[src/rtl/note_sequencer_pkg.sv]
// Shared song-word format, note/beat constants and sequencer FSM encoding.
// Also imported by the tone generator and the table loaders.
package note_sequencer_pkg;

  localparam int unsigned NOTE_W    = 5;
  localparam int unsigned BEAT_W    = 4;
  localparam int unsigned DEPTH     = 256;
  localparam int unsigned ADDR_W    = $clog2(DEPTH);
  localparam int unsigned QTR_TICKS = 4;
  localparam int unsigned WORD_W    = 1 + BEAT_W + NOTE_W;
  localparam int unsigned CNT_W     = BEAT_W + $clog2(QTR_TICKS) + 1;

  // Bit offsets of the fields inside a {lig, beat, note} song word
  localparam int unsigned NOTE_LSB = 0;
  localparam int unsigned BEAT_LSB = NOTE_W;
  localparam int unsigned LIG_BIT  = NOTE_W + BEAT_W;

  localparam logic [NOTE_W-1:0] NOTE_NA = '0;

  // Beat durations in quarter-beat units; BEAT_4 needs BEAT_W >= 5
  localparam int unsigned BEAT_0_25 = 1;
  localparam int unsigned BEAT_0_5  = 2;
  localparam int unsigned BEAT_0_75 = 3;
  localparam int unsigned BEAT_1    = 4;
  localparam int unsigned BEAT_1_5  = 6;
  localparam int unsigned BEAT_2    = 8;
  localparam int unsigned BEAT_3    = 12;
  localparam int unsigned BEAT_4    = 16;

  typedef struct packed {
    logic              lig;
    logic [BEAT_W-1:0] beat;
    logic [NOTE_W-1:0] note;
  } song_word_t;

  typedef enum logic [1:0] {
    ST_IDLE,
    ST_FETCH,
    ST_PLAY,
    ST_PAUSED
  } seq_state_t;

endpackage

[src/rtl/note_sequencer_if.sv]
// Control, table-load and note-output bundle of the note sequencer.
interface note_sequencer_if;
  import note_sequencer_pkg::*;

  logic              tick;
  logic              start;
  logic              stop;
  logic              pause;
  logic              loop_en;
  logic              wr_en;
  logic [ADDR_W-1:0] wr_addr;
  song_word_t        wr_data;
  logic [NOTE_W-1:0] note;
  logic              note_valid;
  logic              note_start;
  logic              busy;
  logic              done;
  logic [ADDR_W-1:0] idx;

  modport master (
    output tick, start, stop, pause, loop_en, wr_en, wr_addr, wr_data,
    input  note, note_valid, note_start, busy, done, idx
  );

  modport slave (
    input  tick, start, stop, pause, loop_en, wr_en, wr_addr, wr_data,
    output note, note_valid, note_start, busy, done, idx
  );

endinterface

[src/rtl/note_table_ram.sv]
// Song table: one write port, one synchronous read port; a same-cycle
// write/read of one address returns the old word. Contents are never reset.
module note_table_ram
  import note_sequencer_pkg::*;
(
  input  logic              clk,
  input  logic              wr_en,
  input  logic [ADDR_W-1:0] wr_addr,
  input  song_word_t        wr_data,
  input  logic [ADDR_W-1:0] rd_addr,
  output song_word_t        rd_data
);

  song_word_t mem [DEPTH];

  always_ff @(posedge clk) begin
    if (wr_en) mem[wr_addr] <= wr_data;
    rd_data <= mem[rd_addr];
  end

endmodule

[src/rtl/note_sequencer.sv]
// Plays {lig, beat, note} words from a RAM song table, holding each note for
// beat*QTR_TICKS tempo ticks, with start/stop/pause, loop/one-shot and ties.
module note_sequencer
  import note_sequencer_pkg::*;
(
  input  logic            clk,
  input  logic            rst,
  note_sequencer_if.slave bus
);

  seq_state_t        state, state_next;
  logic [ADDR_W-1:0] idx_reg, idx_next;
  logic [CNT_W-1:0]  cnt, cnt_next;
  logic              tie, tie_next;
  logic [NOTE_W-1:0] note_reg, note_next;
  logic              valid_reg, valid_next;
  logic              onset_reg, onset_next;
  logic              busy_reg, busy_next;
  logic              done_reg, done_next;
  song_word_t        rd_word;

  // Reading at idx_next lets FETCH decode the new word on its first cycle
  note_table_ram u_table (
    .clk     (clk),
    .wr_en   (bus.wr_en),
    .wr_addr (bus.wr_addr),
    .wr_data (bus.wr_data),
    .rd_addr (idx_next),
    .rd_data (rd_word)
  );

  always_ff @(posedge clk) begin
    if (rst) begin
      state     <= ST_IDLE;
      idx_reg   <= '0;
      cnt       <= '0;
      tie       <= 1'b0;
      note_reg  <= NOTE_NA;
      valid_reg <= 1'b0;
      onset_reg <= 1'b0;
      busy_reg  <= 1'b0;
      done_reg  <= 1'b0;
    end else begin
      state     <= state_next;
      idx_reg   <= idx_next;
      cnt       <= cnt_next;
      tie       <= tie_next;
      note_reg  <= note_next;
      valid_reg <= valid_next;
      onset_reg <= onset_next;
      busy_reg  <= busy_next;
      done_reg  <= done_next;
    end
  end

  always_comb begin
    state_next = state;
    idx_next   = idx_reg;
    cnt_next   = cnt;
    tie_next   = tie;
    note_next  = note_reg;
    valid_next = valid_reg;
    onset_next = 1'b0;
    done_next  = 1'b0;

    unique case (state)
      ST_IDLE: begin
        if (bus.start) begin
          state_next = ST_FETCH;
          idx_next   = '0;
          tie_next   = 1'b0;
        end
      end
      ST_FETCH: begin
        if (rd_word.beat == '0) begin
          if (bus.loop_en) begin
            idx_next = '0;
          end else begin
            state_next = ST_IDLE;
            done_next  = 1'b1;
            note_next  = NOTE_NA;
            valid_next = 1'b0;
          end
        end else begin
          state_next = ST_PLAY;
          note_next  = rd_word.note;
          cnt_next   = CNT_W'(CNT_W'(rd_word.beat) * CNT_W'(QTR_TICKS));
          valid_next = 1'b1;
          // A tied predecessor or a rest suppresses the onset pulse
          onset_next = (rd_word.note != NOTE_NA) && !tie;
          tie_next   = rd_word.lig;
        end
      end
      ST_PLAY: begin
        if (bus.pause) begin
          state_next = ST_PAUSED;
          valid_next = 1'b0;
        end else if (bus.tick) begin
          cnt_next = cnt - 1'b1;
          if (cnt == CNT_W'(1)) begin
            state_next = ST_FETCH;
            idx_next   = (idx_reg == ADDR_W'(DEPTH - 1)) ? '0 : idx_reg + 1'b1;
          end
        end
      end
      ST_PAUSED: begin
        if (bus.start) begin
          state_next = ST_PLAY;
          valid_next = 1'b1;
        end
      end
      default: state_next = ST_IDLE;
    endcase

    if (bus.stop) begin
      state_next = ST_IDLE;
      idx_next   = '0;
      cnt_next   = '0;
      tie_next   = 1'b0;
      note_next  = NOTE_NA;
      valid_next = 1'b0;
      onset_next = 1'b0;
      done_next  = 1'b0;
    end

    busy_next = (state_next != ST_IDLE);
  end

  assign bus.note       = note_reg;
  assign bus.note_valid = valid_reg;
  assign bus.note_start = onset_reg;
  assign bus.busy       = busy_reg;
  assign bus.done       = done_reg;
  assign bus.idx        = idx_reg;

endmodule

[src/flat_wrapper.sv]
// flat-port wrapper written by rule: the top's interface ports become plain ports
module note_sequencer_flat import note_sequencer_pkg::*;
  (clk, rst, bus_tick, bus_start, bus_stop, bus_pause, bus_loop_en, bus_wr_en, bus_wr_addr, bus_wr_data, bus_note, bus_note_valid, bus_note_start, bus_busy, bus_done, bus_idx);
  note_sequencer_if bus_i ();
  input  logic clk;
  input  logic rst;
  input wire logic [$bits(bus_i.tick)-1:0] bus_tick;
  input wire logic [$bits(bus_i.start)-1:0] bus_start;
  input wire logic [$bits(bus_i.stop)-1:0] bus_stop;
  input wire logic [$bits(bus_i.pause)-1:0] bus_pause;
  input wire logic [$bits(bus_i.loop_en)-1:0] bus_loop_en;
  input wire logic [$bits(bus_i.wr_en)-1:0] bus_wr_en;
  input wire logic [$bits(bus_i.wr_addr)-1:0] bus_wr_addr;
  input wire logic [$bits(bus_i.wr_data)-1:0] bus_wr_data;
  output wire logic [$bits(bus_i.note)-1:0] bus_note;
  output wire logic [$bits(bus_i.note_valid)-1:0] bus_note_valid;
  output wire logic [$bits(bus_i.note_start)-1:0] bus_note_start;
  output wire logic [$bits(bus_i.busy)-1:0] bus_busy;
  output wire logic [$bits(bus_i.done)-1:0] bus_done;
  output wire logic [$bits(bus_i.idx)-1:0] bus_idx;
  assign bus_i.tick = bus_tick;
  assign bus_i.start = bus_start;
  assign bus_i.stop = bus_stop;
  assign bus_i.pause = bus_pause;
  assign bus_i.loop_en = bus_loop_en;
  assign bus_i.wr_en = bus_wr_en;
  assign bus_i.wr_addr = bus_wr_addr;
  assign bus_i.wr_data = bus_wr_data;
  assign bus_note = bus_i.note;
  assign bus_note_valid = bus_i.note_valid;
  assign bus_note_start = bus_i.note_start;
  assign bus_busy = bus_i.busy;
  assign bus_done = bus_i.done;
  assign bus_idx = bus_i.idx;
  note_sequencer u_core (.clk(clk), .rst(rst), .bus(bus_i));
endmodule
[config.mk]
export PLATFORM = ihp-sg13g2
export DESIGN_NAME = note_sequencer_flat
export DESIGN_NICKNAME = d
export VERILOG_FILES = /design/src/rtl/note_sequencer_pkg.sv /design/src/rtl/note_sequencer_if.sv /design/src/rtl/note_table_ram.sv /design/src/rtl/note_sequencer.sv /design/src/flat_wrapper.sv
export SDC_FILE = /design/constraint.sdc
export NUM_CORES = 2
export LEC_CHECK = 0
export BUFFER_PORTS_ARGS = -buffer_cell sg13g2_buf_2
export CORE_UTILIZATION = 45
export DETAILED_ROUTE_END_ITERATION = 10
export REMOVE_ABC_BUFFERS = 1
export SLEW_MARGIN = 20
export SYNTH_ARGS = -nofsm -noshare
export SYNTH_HDL_FRONTEND = slang
export SYNTH_SLANG_ARGS = --single-unit
[constraint.sdc]
create_clock -name clk -period 2.2 [get_ports clk]
set_input_delay 0.22 -clock clk [delete_from_list [all_inputs] [get_ports clk]]
set_output_delay 0.22 -clock clk [all_outputs]
set_load 0.005 [all_outputs]
==> key figures <==
Logic synthesis
  • Number of storage elements in the synthesis netlist: 2,597
  • Sequential fraction of the synthesis area: 0.560
  • Cell count after synthesis: 9,616
  • Mean instance size in the synthesized netlist: 23.6 µm²
  • Total standard cell area after synthesis: 0.227 mm²
  • Largest area contributor in the netlist: sg13g2_dfrbpq_1
  • Cell with the most instances after synthesis: sg13g2_mux2_1
  • Synth unique cells: 38
  • Most used flip-flop cell after synthesis: sg13g2_dfrbpq_1
  • Area contributors post-synth: sg13g2_dfrbpq_1, sg13g2_mux2_1, sg13g2_mux4_1
  • Area share of the largest cell type after synthesis: 0.560
  • Warnings from Yosys: 1
  • Most frequent cells after synthesis: sg13g2_mux2_1, sg13g2_dfrbpq_1, sg13g2_nand2_1

Outcome
  • Result of the run: finished with violations
  • Failing checks: max-fanout violations, negative setup slack

Critical path
  • Critical path required time: 2.54 ns
  • Endpoint class of the critical path: flop
  • Kind of start point of the critical path: flop
  • Critical path fanouts, max: 5
  • Setup Crit Path Kind: flop to flop
  • Arrival time at the worst endpoint: 3.54 ns

Power
  • Leakage component of the power: 15,700 nW
  • Sw power: 0.0182 W
  • Clk pwr share: 0.378
  • Areal power density over the cells: 405 mW/mm²
  • Internal power of the cells: 0.0973 W
  • Combinational share of power: 0.035
  • Max rail drop VDD: 20.6 mV
  • Share of total power consumed by net switching: 0.158
  • Final total power: 0.116 W
  • Part of the total power dissipated in sequential elements: 0.586

Drt
  • Vias per std cell: 6.43
  • 1st-iter DRT viols: 7,187
  • Post-route DRC: 0
  • Number of routed nets with antenna violations: 0
  • Via count of the routed design: 91,000
  • DRT Wirelength: 648,000 µm
  • Count of TritonRoute iterations in the first routing pass: 5
  • Average wire per standard cell: 45.8 µm

Clock tree
  • CTS tree: built
  • Cts bufs inserted: 398
  • Number of levels the H-tree was split into: 6
  • Buffer levels on the longest clock path: 4
  • Clock transition at the registers of the reported paths: 0.03 ns
  • Insertion delay to the later sink of the worst-skew pair: 0.47 ns
  • CTS sink count: 2,597
  • CTS Root Buffer Type: sg13g2_buf_16

STA
  • Final Skew: 0.0245 ns
  • Final cycle utilization of the critical path: 1.45
  • Final worst-path setup slack: -0.999 ns
  • Rel. slew slack: 0.717
  • Number of max-fanout violations in the final report: 1
  • Clock period minus worst slack: 3.20 ns
  • Final-report hold violation count: 0
  • Upper clock frequency limit: 313 MHz
  • Number of max-slew violations in the final report: 0
  • Finish-stage setup viols: 10
  • Measured slew at the worst slew-check pin: 0.710 ns
  • Unrepaired setup endpoints after global routing: yes

Floorplanning
  • Chip Height: 745 µm
  • Core outline area: 0.502 mm²
  • Row count: 187
  • Die Area: 0.556 mm²
  • Number of placed I/O pins: 43
  • Inserted tap cell count: 0
  • Die boundary width: 745 µm
  • Starting density of the core: 0.453

Global routing
  • Final global-route overflow total: 0
  • Metal4 Resource Use GR: 0.0162
  • Most Used Layer, Global Route: Metal2
  • Metal2 track utilization from global routing: 0.324
  • Initial antenna violation count: 14
  • GRT Total Usage: 0.145
  • Pin count of the biggest net entering global routing: 9
  • Metal3 capacity usage during global routing: 0.243
  • Wire length of the first global-routing pass: 882,000 µm
  • Via count of the first global-routing pass: 93,500

Place
  • Pre-CTS setup slack: -1.32 ns
  • Number of input and output port buffers inserted: 42
  • RD Place Congestion: 0.589
  • Detailed Place HPWL: 509,000 µm

Min path
  • Path category of the worst min-delay check: input port to flop

Layout
  • Number of nets in the final layout: 14,100
  • Share of post-route cells with drive strength above 1: 0.135
  • Max reg flops: 2,560
  • Area Growth Syn to Fin: 25.6%

Flow run
  • Number of max-cap violations: 0
==> placed cells by master (no fill, tap or decap), types with 7 or more instances in the layout <==
master                   n
sg13g2_mux2_1         2903
sg13g2_tiehi          2597
sg13g2_dfrbpq_1       2590
sg13g2_buf_1          1242
sg13g2_nand2_1         802
sg13g2_buf_2           572
sg13g2_buf_16          502
sg13g2_buf_8           393
sg13g2_nor2_1          347
sg13g2_nand3_1         343
sg13g2_buf_4           299
sg13g2_mux4_1          284
sg13g2_o21ai_1         220
sg13g2_a22oi_1         185
sg13g2_a21oi_1         127
sg13g2_nand4_1         103
sg13g2_a221oi_1        101
sg13g2_inv_1            66
sg13g2_and2_1           60
sg13g2_nand2b_1         60
sg13g2_nor3_1           51
sg13g2_nor2b_1          34
sg13g2_nor2_2           27
sg13g2_nor4_1           27
sg13g2_a21o_1           24
sg13g2_a21oi_2          22
sg13g2_nor4_2           21
sg13g2_and4_1           20
sg13g2_nand2_2          16
sg13g2_nor3_2           16
sg13g2_or2_1            16
sg13g2_or4_1            11
sg13g2_or3_1             9
sg13g2_mux2_2            9
sg13g2_and3_1            8
sg13g2_dlygate4sd3_1     8
sg13g2_nor2b_2           7
sg13g2_nand3b_1          7
sg13g2_dfrbpq_2          7
==> critical path: stages (launching register included) <==
cell             delay [ns]
sg13g2_dfrbpq_2        0.19
sg13g2_nor4_2          0.20
sg13g2_nand3_1         0.14
sg13g2_buf_4           0.12
sg13g2_a22oi_1         0.14
sg13g2_a21o_2          0.23
sg13g2_buf_16          0.12
sg13g2_mux4_1          0.30
sg13g2_a22oi_1         0.26
sg13g2_buf_8           0.14
sg13g2_nand3_1         0.30
sg13g2_a221oi_1        0.56
sg13g2_buf_8           0.19
sg13g2_or3_1           0.08
sg13g2_nand3b_1        0.09
==> routing by layer <==
layer / wire (µm) / share of wire
Metal2: 304000 / 0.47
Metal3: 298000 / 0.46
Metal4: 42100 / 0.065
Metal5: 3880 / 0.0060
==> layout make-up <==
type / instances / area [µm²]
fill: 24800 / 217000
clock buffer: 433 / 19600
clock inverter: 2 / 12.7
multi-input combinational: 5878 / 88100
timing repair buffer: 2583 / 31100
antenna: 4 / 21.8
inverter: 65 / 354
tie: 2597 / 18800
sequential: 2597 / 127000
==> per-stage QoR <==
stage,utilization,hold slack [ns],setup TNS [ns],instances,cell area (µm²)
final,0.568,0.212,-7.34,14200,285000
after CTS,0.566,0.00769,-10.88,14100,284000
after global routing,0.568,-0.00263,-8.23,14200,285000
after global placement,0.522,0.289,-9.89,13600,262000
after floorplan,-,0.253,-164.08,11100,234000
after detailed placement,0.522,0.296,-10.53,13600,262000
==> power groups by stage <==
stage | registers, W | logic, W | clock network, W
3_5_place_dp | 0.0682 | 0.00387 | 0
5_1_grt | 0.0679 | 0.00443 | 0.0451
4_1_cts | 0.0677 | 0.00393 | 0.0434
3_3_place_gp | 0.0681 | 0.00379 | 0
6_report | 0.0677 | 0.00409 | 0.0437
2_1_floorplan | 0.0679 | 0.00228 | 0
==> timing repair <==
item / 4_1_cts / 5_1_grt
pin swaps: 106 / 105
hold buffers: 6 / 2
resized for setup: 218 / 178
hold endpoints to repair: 14 / 2
setup buffers: 130 / 55
endpoints found under the setup margin: 10 / 17
==> final timing paths <==
check | start | to | slack [ns] | cells after the start
worst max-delay path | u_core.u_table.rd_data[7] | u_core.u_table.rd_data[8] | -1.0 | 14
worst min-delay path | bus_start | u_core.tie | 0.21 | 5
worst max register to register | u_core.u_table.rd_data[7] | u_core.u_table.rd_data[8] | -1.0 | 14
worst min register to register | u_core.u_table.mem[184][7] | u_core.u_table.mem[184][7] | 0.30 | 2
==> cells by family (layout without fill, tap and decap cells) <==
logic type	Yosys count	in the layout	synth area share
XOR/XNOR	3	3	0.000192
flip-flops	2597	2597	0.560
AND/OR/NAND/NOR	1996	1996	0.0730
buffers and inverters	1140	3083	0.0546
multiplexers	3196	3196	0.280
AO/OA/AOI/OAI	683	683	0.0317
other	1	2601	0.0000320
No activity file was read; power rests on OpenSTA's default activity.
